File: src/rtl/pipeline_control_if.sv
// pipeline_control_if: fetch-side handshake and status bundle for the pipeline controller
interface pipeline_control_if;
    logic        instr_valid_i;
    logic [31:0] instr_i;
    logic        exec_i;
    logic        instr_ready_o;
    logic        issue_valid_o;
    logic [31:0] issue_instr_o;
    logic        stall_o;
    logic        flush_o;
    logic        busy_o;
    logic [3:0]  count_o;

    modport master (
        output instr_valid_i, instr_i, exec_i,
        input  instr_ready_o, issue_valid_o, issue_instr_o, stall_o, flush_o, busy_o, count_o
    );

    modport slave (
        input  instr_valid_i, instr_i, exec_i,
        output instr_ready_o, issue_valid_o, issue_instr_o, stall_o, flush_o, busy_o, count_o
    );
endinterface

File: src/rtl/pipeline_control.sv
// pipeline_control: issue sequencer with multi-cycle multiply stall and post-PC-write flush
module pipeline_control #(
    parameter int MUL_CYCLES   = 4,
    parameter int FLUSH_CYCLES = 2
) (
    input logic               clk,
    input logic               rst_n,
    pipeline_control_if.slave bus
);
    localparam logic [31:0] NOP_INSTR = 32'hE320F000;
    localparam logic [1:0]  IDLE  = 2'd0;
    localparam logic [1:0]  MUL   = 2'd1;
    localparam logic [1:0]  FLUSH = 2'd2;

    logic [1:0]  state_q, state_d;
    logic [3:0]  count_q, count_d;
    logic        issue_valid_q, issue_valid_d;
    logic [31:0] issue_instr_q, issue_instr_d;
    logic        is_nop, is_mul, is_dp, transfer, go;

    // Classify the offered instruction, decide what to issue and where the sequencer goes next
    always_comb begin
        is_nop        = bus.instr_i[27:0] == 28'h320F000;
        is_mul        = bus.instr_i[27:26] == 2'b00 && !bus.instr_i[25] && bus.instr_i[7] && bus.instr_i[4];
        is_dp         = bus.instr_i[27:26] == 2'b00 && !is_nop && !is_mul;
        transfer      = bus.instr_valid_i && state_q == IDLE;
        go            = transfer && bus.exec_i && (is_mul || is_dp);
        issue_valid_d = transfer;
        issue_instr_d = go ? bus.instr_i : NOP_INSTR;
        state_d       = state_q;
        count_d       = count_q;
        if (state_q == IDLE) begin
            if (go && is_mul) begin
                state_d = MUL;
                count_d = 4'(MUL_CYCLES - 1);
            end else if (go && is_dp && bus.instr_i[15:12] == 4'hF) begin
                state_d = FLUSH;
                count_d = 4'(FLUSH_CYCLES);
            end
        end else if (count_q <= 4'd1) begin
            state_d = IDLE;
            count_d = 4'd0;
        end else begin
            count_d = count_q - 4'd1;
        end
    end

    // Sequencer state and issue slot registers, cleared asynchronously
    always_ff @(posedge clk or negedge rst_n) begin
        if (!rst_n) begin
            state_q       <= IDLE;
            count_q       <= 4'd0;
            issue_valid_q <= 1'b0;
            issue_instr_q <= NOP_INSTR;
        end else begin
            state_q       <= state_d;
            count_q       <= count_d;
            issue_valid_q <= issue_valid_d;
            issue_instr_q <= issue_instr_d;
        end
    end

    assign bus.instr_ready_o = state_q == IDLE;
    assign bus.stall_o       = state_q == MUL;
    assign bus.flush_o       = state_q == FLUSH;
    assign bus.busy_o        = bus.stall_o | bus.flush_o;
    assign bus.count_o       = count_q;
    assign bus.issue_valid_o = issue_valid_q;
    assign bus.issue_instr_o = issue_instr_q;
endmodule

File: src/flat_wrapper.sv
// flat-port wrapper written by rule: the top's interface ports become plain ports
module pipeline_control_flat 
#(
    parameter int MUL_CYCLES   = 4,
    parameter int FLUSH_CYCLES = 2
)
  (clk, rst_n, bus_instr_valid_i, bus_instr_i, bus_exec_i, bus_instr_ready_o, bus_issue_valid_o, bus_issue_instr_o, bus_stall_o, bus_flush_o, bus_busy_o, bus_count_o);
  pipeline_control_if bus_i ();
  input logic clk;
  input logic rst_n;
  input wire logic [$bits(bus_i.instr_valid_i)-1:0] bus_instr_valid_i;
  input wire logic [$bits(bus_i.instr_i)-1:0] bus_instr_i;
  input wire logic [$bits(bus_i.exec_i)-1:0] bus_exec_i;
  output wire logic [$bits(bus_i.instr_ready_o)-1:0] bus_instr_ready_o;
  output wire logic [$bits(bus_i.issue_valid_o)-1:0] bus_issue_valid_o;
  output wire logic [$bits(bus_i.issue_instr_o)-1:0] bus_issue_instr_o;
  output wire logic [$bits(bus_i.stall_o)-1:0] bus_stall_o;
  output wire logic [$bits(bus_i.flush_o)-1:0] bus_flush_o;
  output wire logic [$bits(bus_i.busy_o)-1:0] bus_busy_o;
  output wire logic [$bits(bus_i.count_o)-1:0] bus_count_o;
  assign bus_i.instr_valid_i = bus_instr_valid_i;
  assign bus_i.instr_i = bus_instr_i;
  assign bus_i.exec_i = bus_exec_i;
  assign bus_instr_ready_o = bus_i.instr_ready_o;
  assign bus_issue_valid_o = bus_i.issue_valid_o;
  assign bus_issue_instr_o = bus_i.issue_instr_o;
  assign bus_stall_o = bus_i.stall_o;
  assign bus_flush_o = bus_i.flush_o;
  assign bus_busy_o = bus_i.busy_o;
  assign bus_count_o = bus_i.count_o;
  pipeline_control #(.MUL_CYCLES(MUL_CYCLES), .FLUSH_CYCLES(FLUSH_CYCLES)) u_core (.clk(clk), .rst_n(rst_n), .bus(bus_i));
endmodule
File: config.mk
export PLATFORM = ihp-sg13g2
export DESIGN_NAME = pipeline_control_flat
export DESIGN_NICKNAME = d
export VERILOG_FILES = /design/src/rtl/pipeline_control_if.sv /design/src/rtl/pipeline_control.sv /design/src/flat_wrapper.sv
export SDC_FILE = /design/constraint.sdc
export NUM_CORES = 1
export LEC_CHECK = 0
export ABC_AREA = 1
export CORE_MARGIN = 20
export CORE_UTILIZATION = 59
export CTS_BUF_LIST = sg13g2_buf_4 sg13g2_buf_8 sg13g2_buf_16
export CTS_CLUSTER_DIAMETER = 60
export DETAILED_ROUTE_END_ITERATION = 16
export DONT_BUFFER_PORTS = 1
export GPL_TIMING_DRIVEN = 1
export PLACE_DENSITY_LB_ADDON = 0.1
export SLEW_MARGIN = 40
export SYNTH_ARGS = -nofsm -noshare
export SYNTH_HDL_FRONTEND = slang
export SYNTH_SLANG_ARGS = --single-unit
File: constraint.sdc
create_clock -name clk -period 1.45 [get_ports clk]
set_input_delay 0.29 -clock clk [delete_from_list [all_inputs] [get_ports clk]]
set_output_delay 0.29 -clock clk [all_outputs]
set_load 0.02 [all_outputs]
==> results of run 1 <==
-- path summary, 6_finish.rpt --
check / endpoint / slack [ps]
min: u_core.bus.issue_instr_o[25] / 120
max reg2reg: u_core.state_q[0] / 240
min in group asynchronous: u_core.bus.count_o[1] / 170
max in group asynchronous: u_core.bus.issue_instr_o[23] / 1250
min reg2reg: u_core.state_q[0] / 320
max: u_core.state_q[0] / 240
-- placed cells by master, fill, tap and decap left out, drive strengths merged --
cell type,n
xnor2,1
nand2,22
o21ai,2
or2,2
nor2,33
a21oi,2
a22oi,1
nand2b,1
nor4,1
nor3,2
dfrbpq,37
nand4,2
a21o,1
buf,13
nor2b,14
nand3,3
inv,34
tielo,2
-- metrics by stage --
stage | util, % | hold WS [ps]
after CTS | 66.3 | 117
after detailed placement | 62.9 | 314
after global routing | 66.3 | 99.2
after floorplan | - | 285
final | 66.3 | 124
after global placement | 62.9 | 310
-- worst max-delay path, stage by stage, from the launching register on --
cell	delay (ps)
dfrbpq_1	210
inv_4	40
nand2_2	80
nor4_2	190
nand4_1	230
nand3_1	180
nand2_2	80
nand2_1	40
nand2_1	40
-- kinds of logic after synthesis --
family / Yosys count / synth area share (%)
simple gates: 80 / 23.4
flops: 37 / 65.4
buf+inv: 36 / 8.19
compound gates: 6 / 2.16
xor+xnor: 1 / 0.524
other cells: 1 / 0.262
-- layer usage --
layer / GRT usage [%] / vias to the layer above
Metal3: 9.95 / 13
Metal4: 0 / 0
Metal2: 14.7 / 423
Metal1: - / 521
Metal5: 0 / -
-- power breakdown --
| group | internal, mW | switching (mW) | total (mW) |
|---|---|---|---|
| registers | 1.47 | 0.0720 | 1.54 |
| logic | 0.0580 | 0.0973 | 0.155 |
| clock network | 0.233 | 0.217 | 0.451 |
-- registers in the layout (all words and copies together), names as in the netlist --
signal and cells:
u_core.state_q 2, u_core.bus.issue_instr_o 30, u_core.bus.issue_valid_o 1, u_core.bus.count_o 4
-- cell type report --
type | count | area, um2
Multi-Input combinational cell | 87 | 724
Clock inverter | 3 | 16.3
Clock buffer | 9 | 131
Inverter | 31 | 176
Tie cell | 2 | 14.5
Timing Repair Buffer | 4 | 29.0
Sequential cell | 37 | 1810
Fill cell | 221 | 1480
==> results.txt, run 1 <==
----------------------------------------------------
[Job]
  Max Cap Viol ... 0

[Yosys]
  Share of the synthesized area in the top cell type ... between 60% and 70%
  Register bit total from synthesis ... 37
  Cell taking the most area after synthesis ... dfrbpq_1
  Cell with the most instances after synthesis ... dfrbpq_1
  Synthesized area divided by synthesized cell count ... around 17 um2
  Most used DFF post-synth ... dfrbpq_1
  Post-Syn Area ... 2770 um2
  Leading cell types by total area after synthesis ... dfrbpq_1 (65%), nor2_1 (8.6%), inv_1 (5.7%)
  Netlist cell types ... 22
  Proportion of synthesized chip area in sequential cells ... between 60% and 70%
  Yosys warning total ... 1
  Cell types with the highest counts after synthesis ... dfrbpq_1 (37), nor2_1 (33), inv_1 (29)
  Number of instances in the synthesized netlist ... 161

[Die]
  Die Height ... approximately 110 um
  Num tapcells ... 0
  Total core area ... 4380 um2
  Chip Width ... 109 um
  Starting density of the core ... between 60% and 70%
  Die area ... 11800 um2
  Standard-cell rows ... 17
  I/O pin count ... 77

[Timing]
  Worst slew pin tran ... between 200 and 250 ps
  Final hold vios ... 0
  Final period demand of the worst path ... approximately 1200 ps
  Setup total negative slack ... 0 ps
  Worst path setup slack after routing ... around 240 ps
  Final Setup Violations ... 0
  Share of the clock period used by the worst path ... 83.1%
  Max Freq ... slightly above 0.8 GHz
  Setup repair after global routing missed its margin ... no
  Headroom to the max-slew limit ... between 90% and 100%
  Worst Skew ... 6.34 ps
  Number of max-fanout violations in the final report ... 0
  Slew Limit Fails ... 0

[Clock network]
  Number of buffers inserted during clock tree synthesis ... 9
  Clock H-tree levels ... 3
  Post-CTS Hold Buffers ... 0
  Max Root-Sink Buffers ... 2
  Cell at the root of the clock tree ... buf_4
  Number of setup buffers added after CTS ... 0
  Post-cts sizing count ... 0
  Clock Latency Late Sink ... around 220 ps
  Clock-pin slew reported for the worst setup and hold paths after clock tree synthesis ... roughly 40 ps
  Clock tree from TritonCTS ... done
  Number of sinks on the clock net ... 37

[Routing]
  Sum of routed wire segments on Metal2 ... about 2500 um
  Final WL ... a little under 5000 um
  Residual DRC ... 0
  Highest Signal Layer ... Metal4
  Per-cell routed wire length ... roughly 28 um
  Average vias per placed instance ... 5.53
  Number of antenna-violating nets in the routed design ... 0
  Iteration count of the initial detailed-routing pass ... 4
  Vias after detailed routing ... roughly 960
  Iteration-0 DRC count of the detailed router ... 57
  Metal4 wire length ... between 50 and 60 um
  WL Metal3 ... between 2000 and 2500 um

[Cells and area]
  Final net count ... 208
  Summed area of non-filler cells in the final layout ... 2900 um2
  Post-Layout Cell Count ... ~170
  Final antenna diode count ... 0
  Share of final-layout standard cells stronger than drive strength 1 ... under 10%
  Growth of design area from synthesis to finish ... 4.78%

[Worst setup path]
  Crit path capture type ... flop
  Cell count of the worst reg-to-reg path ... 8
  Worst path arrival time ... between 1000 and 1500 ps
  Required time at the endpoint of the critical path ... 1560 ps
  Beginning of the worst register-to-register path ... u_core.state_q[1]
  Largest fanout on the critical path ... 5
  Start-to-end type of the worst setup path ... flop to flop
  Critical path startpoint category ... flop
  Critical path startpoint ... u_core.state_q[1]

[Placed design]
  Number of placed cells counting well taps ... about 160
  Final weighted congestion in routability-driven placement ... ~0.58
  Total placed instance area ... 2760 um2
  Setup Slack @ Placement ... roughly 150 ps
  Sum of net half-perimeters after detailed placement ... between 4000 and 5000 um
  Input/output buffers ... 0

[Power]
  Total Power Consumption ... about 2.1 mW
  Worst-case vdd ir drop ... between 6 and 7 mV
  Total leakage power ... between 100 and 150 nW
  Power Density ... roughly 740 nW/um2

[Status]
  Result of the run ... finished clean

[Worst hold path]
  Type of the most critical hold path ... primary input to flop
  Cell count of the worst hold path ... 1
  Hold wc startpoint ... bus_instr_i[25]

[Global routing]
  Vias in the first global route ... roughly 980
  Global route overflow ... 0
  Initial antenna violation count ... 0
  Overall routing resource usage ... between 6 and 7%
  First-pass GRT wire length ... 7380 um
  Largest net degree at the start of global routing ... 38

----------------------------------------------------
Note: power is estimated with default switching activity, not from simulation.
==> run 2: changes to the inputs <==
==> constraint.sdc (replaced) <==
create_clock -name clk -period 1.13 [get_ports clk]
set_input_delay 0.226 -clock clk [delete_from_list [all_inputs] [get_ports clk]]
set_output_delay 0.226 -clock clk [all_outputs]
set_load 0.02 [all_outputs]
==> run 2 against run 1 <==
The run now ends with setup timing unresolved. Critical path depth grew 1. Global-route usage grew 0.10 points. Power grew 30%. Sequential cell count is the same. First-iteration DRC count grew 21%. Clock power grew 30%. Maximum frequency grew 5.9%. Via count grew 3.9%. Register-to-register slack lost 250 ps. Critical endpoint is now u_core.state_q[1]. Largest cell class unchanged.
==> results.txt, run 2 (synthesis results as in run 1) <==
----------------------------------------------------
[Status]
  Result of the run ... finished, violations left
  Failing checks ... setup timing

[Timing]
  Final hold vios ... 0 (unchanged)
  Final period demand of the worst path ... 1140 ps (-66.7 ps)
  Number of max-fanout violations in the final report ... 0 (unchanged)
  Final Setup Violations ... 1 (+1)
  Headroom to the max-slew limit ... 92.2% (+2.1 points)
  Worst slew pin tran ... 196 ps (-51.8 ps)
  Max Freq ... 0.878 GHz (+5.9%)
  Slew Limit Fails ... 0 (unchanged)
  Worst Skew ... 6.78 ps (+0.438 ps)
  Worst path setup slack after routing ... -8.31 ps (-253 ps)
  Setup repair after global routing missed its margin ... yes
  Share of the clock period used by the worst path ... 101% (+18 points)

[Clock network]
  Clock H-tree levels ... 3 (unchanged)
  Max Root-Sink Buffers ... 2 (unchanged)
  Clock Latency Late Sink ... 220 ps (about the same)
  Clock-pin slew reported for the worst setup and hold paths after clock tree synthesis ... 40 ps (about the same)
  Number of sinks on the clock net ... 37 (unchanged)
  Number of buffers inserted during clock tree synthesis ... 9 (unchanged)
  Cell at the root of the clock tree ... buf_4
  Clock tree from TritonCTS ... done

[Cells and area]
  Growth of design area from synthesis to finish ... 9.89%
  Max FFs per register ... 30 (unchanged)
  Share of final-layout standard cells stronger than drive strength 1 ... 12.7% (+4.6 points)
  Commonest cells after routing, fill and taps aside ... dfrbpq_1 (35), nor2_1 (32), inv_1 (31)
  Final net count ... 224 (+7.7%)
  Most common cell after layout, fill and taps aside ... dfrbpq_1
  Post-Layout Cell Count ... 189 (+9.2%)
  Final antenna diode count ... 0 (unchanged)

[Job]
  Max Cap Viol ... 0 (unchanged)

[Global routing]
  Largest net degree at the start of global routing ... 38 (unchanged)
  Initial antenna violation count ... 0 (unchanged)
  Vias in the first global route ... 1007 (+2.3%)
  First-pass GRT wire length ... 7460 um (+1.1%)
  Global route overflow ... 0 (unchanged)
  Overall routing resource usage ... 6.12% (+0.10 points)

[Routing]
  Vias after detailed routing ... 994 (+3.9%)
  Iteration-0 DRC count of the detailed router ... 69 (+21%)
  Iteration count of the initial detailed-routing pass ... 4 (unchanged)
  Average vias per placed instance ... 5.26 (-4.9%)
  Residual DRC ... 0 (unchanged)
  Final WL ... 5110 um (+3.7%)
  Number of antenna-violating nets in the routed design ... 0 (unchanged)
  Per-cell routed wire length ... 27.0 um (-5.1%)

[Die]
  Starting density of the core ... 63.3% (unchanged)
  Die area ... 11800 um2 (unchanged)
  Standard-cell rows ... 17 (unchanged)
  Total core area ... 4380 um2 (unchanged)
  Num tapcells ... 0 (unchanged)
  Chip Width ... 109 um (unchanged)
  I/O pin count ... 77 (unchanged)
  Die Height ... 109 um (unchanged)

[Worst setup path]
  Critical path startpoint category ... flop
  Start-to-end type of the worst setup path ... flop to flop
  Crit path capture type ... flop
  Worst path arrival time ... 1240 ps (-70 ps)
  Largest fanout on the critical path ... 3 (-2)
  Required time at the endpoint of the critical path ... 1230 ps (-330 ps)

[Placed design]
  Sum of net half-perimeters after detailed placement ... 4020 um (about the same)
  Number of placed cells counting well taps ... 168 (+4.3%)
  Input/output buffers ... 0 (unchanged)
  Final weighted congestion in routability-driven placement ... 0.594 (+2.3%)

[Power]
  Power Density ... 918 nW/um2 (+24%)
  Total leakage power ... 95.2 nW (-8.3%)
  Worst-case vdd ir drop ... 7.78 mV (+27%)
  Total Power Consumption ... 2.79 mW (+30%)

[Worst hold path]
  Type of the most critical hold path ... primary input to flop

----------------------------------------------------
==> run 2: changes by cell type in the layout (fill, tap and decap cells not counted), sizes merged <==
| cell | previous run | this run |
|---|---|---|
| buf | 13 | 29 |
==> run 2: where the power goes <==
| group | internal (mW) | switching [mW] | total (mW) |
|---|---|---|---|
| sequential | 1.88 | 0.0925 | 1.98 |
| clock | 0.299 | 0.287 | 0.586 |
| combinational | 0.0959 | 0.137 | 0.233 |
==> run 2: repair_timing <==
item,CTS,global route
setup buffers,2,7
hold buffers,0,0
gates resized for setup,3,6
endpoints found under the setup margin,2,33
pin swaps,2,4
==> run 2: through the flow <==
stage	util, %	hold slack [ps]	setup TNS (ps)	setup WS [ps]	cell area (um2)
2_1_floorplan	-	282	0	104	2780
3_3_place_gp	64.1	283	-19.0	-10.3	2810
3_5_place_dp	64.1	283	-433	-56.1	2810
4_1_cts	67.9	53.9	0	10.6	2980
5_1_grt	69.5	37.0	-163	-58.0	3040
6_report	69.5	59.7	-8.31	-8.31	3040
==> run 2: final timing paths <==
kind / from / endpoint / slack, ps / cells past startpoint
max: u_core.state_q[0] / u_core.state_q[1] / -8 / 9
min: bus_instr_i[30] / u_core.bus.issue_instr_o[30] / 60 / 1
max reg2reg: u_core.state_q[0] / u_core.state_q[1] / -8 / 9
min reg2reg: u_core.bus.count_o[3] / u_core.bus.count_o[3] / 370 / 2
max in group asynchronous: rst_n / u_core.bus.issue_instr_o[28] / 990 / 0
min in group asynchronous: rst_n / u_core.bus.issue_instr_o[6] / 100 / 0
==> run 2: final cells by class <==
type,count,area [um2]
sequential,37,1820
fill,215,1340
multi-input combinational,87,737
inverter,31,178
timing repair buffer,20,152
clock buffer,9,131
clock inverter,3,16.3
tie,2,14.5
==> run 2: worst max-delay path, stage by stage, from the launching register on <==
cell	delay [ps]
dfrbpq_2	190
inv_2	30
nand2_2	60
nor4_2	200
nand4_1	190
buf_1	110
buf_1	80
buf_1	80
nand4_1	50
nand2_1	50
==> run 2: per-layer routing <==
| metal | GRT usage (%) | routed length [um] | vias to the layer above |
|---|---|---|---|
| Metal1 | - | - | 557 |
| Metal2 | 15.6 | 2680 | 417 |
| Metal3 | 9.68 | 2350 | 20 |
| Metal4 | 0 | 70 | 0 |
| Metal5 | 0 | 0 | - |
==> run 3: changes to the inputs <==
--- a/config.mk
+++ b/config.mk
@@ -7,7 +7,7 @@
 export LEC_CHECK = 0
 export ABC_AREA = 1
 export CORE_MARGIN = 20
-export CORE_UTILIZATION = 59
+export CORE_UTILIZATION = 35
 export CTS_BUF_LIST = sg13g2_buf_4 sg13g2_buf_8 sg13g2_buf_16
 export CTS_CLUSTER_DIAMETER = 60
 export DETAILED_ROUTE_END_ITERATION = 16
==> run 3 against run 2 <==
The flow now finishes without violations. Clock power rose by 0.7%. Count of clock-buffer cells in the layout did not move. Register-to-register slack improved by 60 ps. Sequential power barely moved. First-iteration DRC count fell by 46%. Die area rose by 41%. Largest cell class unchanged.
==> results.txt, run 3 (synthesis results as in run 1) <==
----------------------------------------------------
[Routing]
  Metal4 wire length ... 77 um (+10%)
  Iteration count of the initial detailed-routing pass ... 4 (unchanged)
  Average vias per placed instance ... 5.19 (-1.2%)
  Residual DRC ... 0 (unchanged)
  Number of antenna-violating nets in the routed design ... 0 (unchanged)
  Sum of routed wire segments on Metal2 ... 2950 um (+10%)
  WL Metal3 ... 2600 um (+10%)
  Final WL ... 5630 um (+10%)
  Iteration-0 DRC count of the detailed router ... 37 (-46%)
  Vias after detailed routing ... 992 (-0.20%)
  Per-cell routed wire length ... 29.5 um (+9.0%)

[Worst setup path]
  Crit path buf inv count ... 2 (-2)
  Stages on the worst setup path ... 9 (unchanged)
  Cell count of the worst reg-to-reg path ... 9 (unchanged)
  Largest fanout on the critical path ... 4 (+1)
  Register-to-register path setup slack ... 50 ps (+60 ps)
  Crit path capture type ... flop
  CP most frequent cell ... nand2_2
  Cells along the critical path ... inv_2 -> nand2_2 -> nor4_2 -> nand4_1 -> nand3_1 -> buf_2 -> nand2_2 -> nand2_2 -> nand2_2
  Slowest cell on the critical path ... nor4_2
  Beginning of the worst register-to-register path ... u_core.state_q[0]
  Reg2Reg Capture Point ... u_core.state_q[0]
  Dominant delay contributor by cell family on the critical path ... simple AND/OR/NAND/NOR gates
  Critical path startpoint category ... flop
  Required time at the endpoint of the critical path ... 1240 ps (about the same)
  Largest stage delay on the critical path ... 210 ps (about the same)
  Worst path arrival time ... 1190 ps (-50 ps)
  Start-to-end type of the worst setup path ... flop to flop

[Power]
  Proportion of power drawn by flip-flops and latches ... 70.6% (about the same)
  Share of total power in combinational logic ... 8.3% (about the same)
  Power Density ... 910 nW/um2 (-0.86%)
  Net switching power ... 520 uW (+0.77%)
  Clk pwr share ... 21.1% (about the same)
  Total leakage power ... 276 nW (+190%)
  Design internal power ... 2.28 mW (+0.14%)
  Fraction of power spent switching nets ... 18.6% (+0.093 points)
  Worst-case vdd ir drop ... 5.67 mV (-27%)

[Cells and area]
  Filler cell count in the final layout ... 469 (+120%)
  Growth of design area from synthesis to finish ... 11.1%
  Sequential cell area in the final layout ... 1820 um2 (unchanged)
  Commonest cells after routing, fill and taps aside ... dfrbpq_1 (35), nor2_1 (32), inv_1 (31)
  Post-Layout Cell Count ... 191 (+1.1%)
  Max FFs per register ... 30 (unchanged)
  Final antenna diode count ... 0 (unchanged)
  Most common cell after layout, fill and taps aside ... dfrbpq_1
  Final net count ... 226 (+0.89%)
  Area of combinational cells with multiple inputs ... 746 um2 (+1.2%)
  Share of final-layout standard cells stronger than drive strength 1 ... 15.7% (+3.0 points)
  Summed area of non-filler cells in the final layout ... 3080 um2 (+1.1%)

[Job]
  Max Cap Viol ... 0 (unchanged)

[Global routing]
  Largest net degree at the start of global routing ... 38 (unchanged)
  Initial antenna violation count ... 0 (unchanged)
  First-pass GRT wire length ... 7890 um (+5.8%)
  Vias in the first global route ... 1057 (+5.0%)
  Overall routing resource usage ... 4.77% (-1.4 points)
  Global route overflow ... 0 (unchanged)

[Clock network]
  Number of buffers inserted during clock tree synthesis ... 9 (unchanged)
  Clock H-tree levels ... 3 (unchanged)
  Cell at the root of the clock tree ... buf_4
  Max Root-Sink Buffers ... 2 (unchanged)
  Post-CTS Hold Buffers ... 0 (unchanged)
  Clock tree from TritonCTS ... done
  Clock-pin slew reported for the worst setup and hold paths after clock tree synthesis ... 40 ps (about the same)
  Number of sinks on the clock net ... 37 (unchanged)
  Clock Latency Late Sink ... 220 ps (about the same)

[Placed design]
  Total placed instance area ... 2860 um2 (+1.9%)
  Number of placed cells counting well taps ... 175 (+4.2%)
  Input/output buffers ... 0 (unchanged)
  Final weighted congestion in routability-driven placement ... 0.518 (-13%)
  Sum of net half-perimeters after detailed placement ... 4530 um (+13%)

[Die]
  Chip Width ... 129 um (+19%)
  I/O pin count ... 77 (unchanged)
  Standard-cell rows ... 22 (+5)
  Starting density of the core ... 37.5% (-26 points)
  Num tapcells ... 0 (unchanged)
  Die Height ... 129 um (+19%)
  Die area ... 16600 um2 (+41%)
  Total core area ... 7380 um2 (+69%)

[Status]
  Result of the run ... finished clean

[Timing]
  Final period demand of the worst path ... 1080 ps (-57.9 ps)
  Final Setup Violations ... 0 (-1)
  Final hold vios ... 0 (unchanged)
  Share of the clock period used by the worst path ... 95.6% (-5.1 points)
  Setup repair after global routing missed its margin ... yes
  Headroom to the max-slew limit ... 92.3% (about the same)
  Max Freq ... 0.926 GHz (+5.4%)
  Number of max-fanout violations in the final report ... 0 (unchanged)
  Worst Skew ... 4.67 ps (-2.11 ps)
  Worst slew pin tran ... 194 ps (-1.63 ps)
  Slew Limit Fails ... 0 (unchanged)

[Worst hold path]
  Hold endpoint ... u_core.bus.issue_instr_o[25]
  Cell count of the worst hold path ... 1 (unchanged)
  Hold wc startpoint ... bus_instr_i[25]
  Type of the most critical hold path ... primary input to flop

----------------------------------------------------
==> run 3: cell types whose count changed in the layout (fill, tap and decap cells not counted) <==
cell,previous run,this run
nor2b_2,0,1
nand2_2,3,6
buf_4,9,10
a21oi_1,1,2
a21oi_2,1,0
buf_1,16,15
buf_2,4,6
nor2b_1,14,13
nand2_1,19,16
==> run 3: power groups by stage <==
stage | Sequential [mW] | Clock [mW] | Combinational (mW)
global placement | 2.00 | 0 | 0.212
detailed placement | 2.00 | 0 | 0.216
finish | 1.98 | 0.590 | 0.233
floorplan | 1.98 | 0 | 0.166
global route | 1.99 | 0.666 | 0.262
CTS | 1.98 | 0.611 | 0.216
==> run 3: timing repair <==
item                                    4_1_cts  5_1_grt
gates resized for setup                       0       14
endpoints found under the setup margin        0       32
setup buffers                                 0        4
==> run 3: through the flow <==
stage	hold WS (ps)	util (%)	power, mW	setup slack (ps)	setup TNS, ps
after global routing	29.6	41.7	2.91	-25.2	-77.7
after global placement	283	38.7	2.21	1.30	0
final	53.8	41.7	2.80	49.6	0
after floorplan	282	-	2.15	104	0
after detailed placement	284	38.7	2.22	-37.7	-251
after CTS	43.7	40.7	2.81	6.34	0
==> run 3: cell type report <==
cell class / instances / share of cell area, %
inverter: 31 / 5.77
clock buffer: 9 / 4.24
tie: 2 / 0.471
timing repair buffer: 22 / 5.77
multi-input combinational: 87 / 24.2
sequential: 37 / 59.0
clock inverter: 3 / 0.530
==> run 3: worst max path at each step <==
| stage | startpoint | endpoint | slack [ps] |
|---|---|---|---|
| after global routing | u_core.state_q[0] | u_core.state_q[1] | -30 |
| after floorplan | bus_instr_i[0] | u_core.bus.count_o[0] | 100 |
| after detailed placement | bus_instr_i[26] | u_core.bus.issue_instr_o[3] | -40 |
| after global placement | bus_instr_i[26] | u_core.bus.count_o[0] | 1 |
| final | u_core.state_q[0] | u_core.state_q[0] | 50 |
| after CTS | u_core.state_q[1] | u_core.bus.issue_instr_o[3] | 6 |
==> run 3: per-layer routing <==
| layer | track usage [%] | share of wire, % |
|---|---|---|
| Metal3 | 8.18 | 46 |
| Metal4 | 0.172 | 1.4 |
| Metal2 | 11.1 | 52 |
| Metal5 | 0 | 0 |
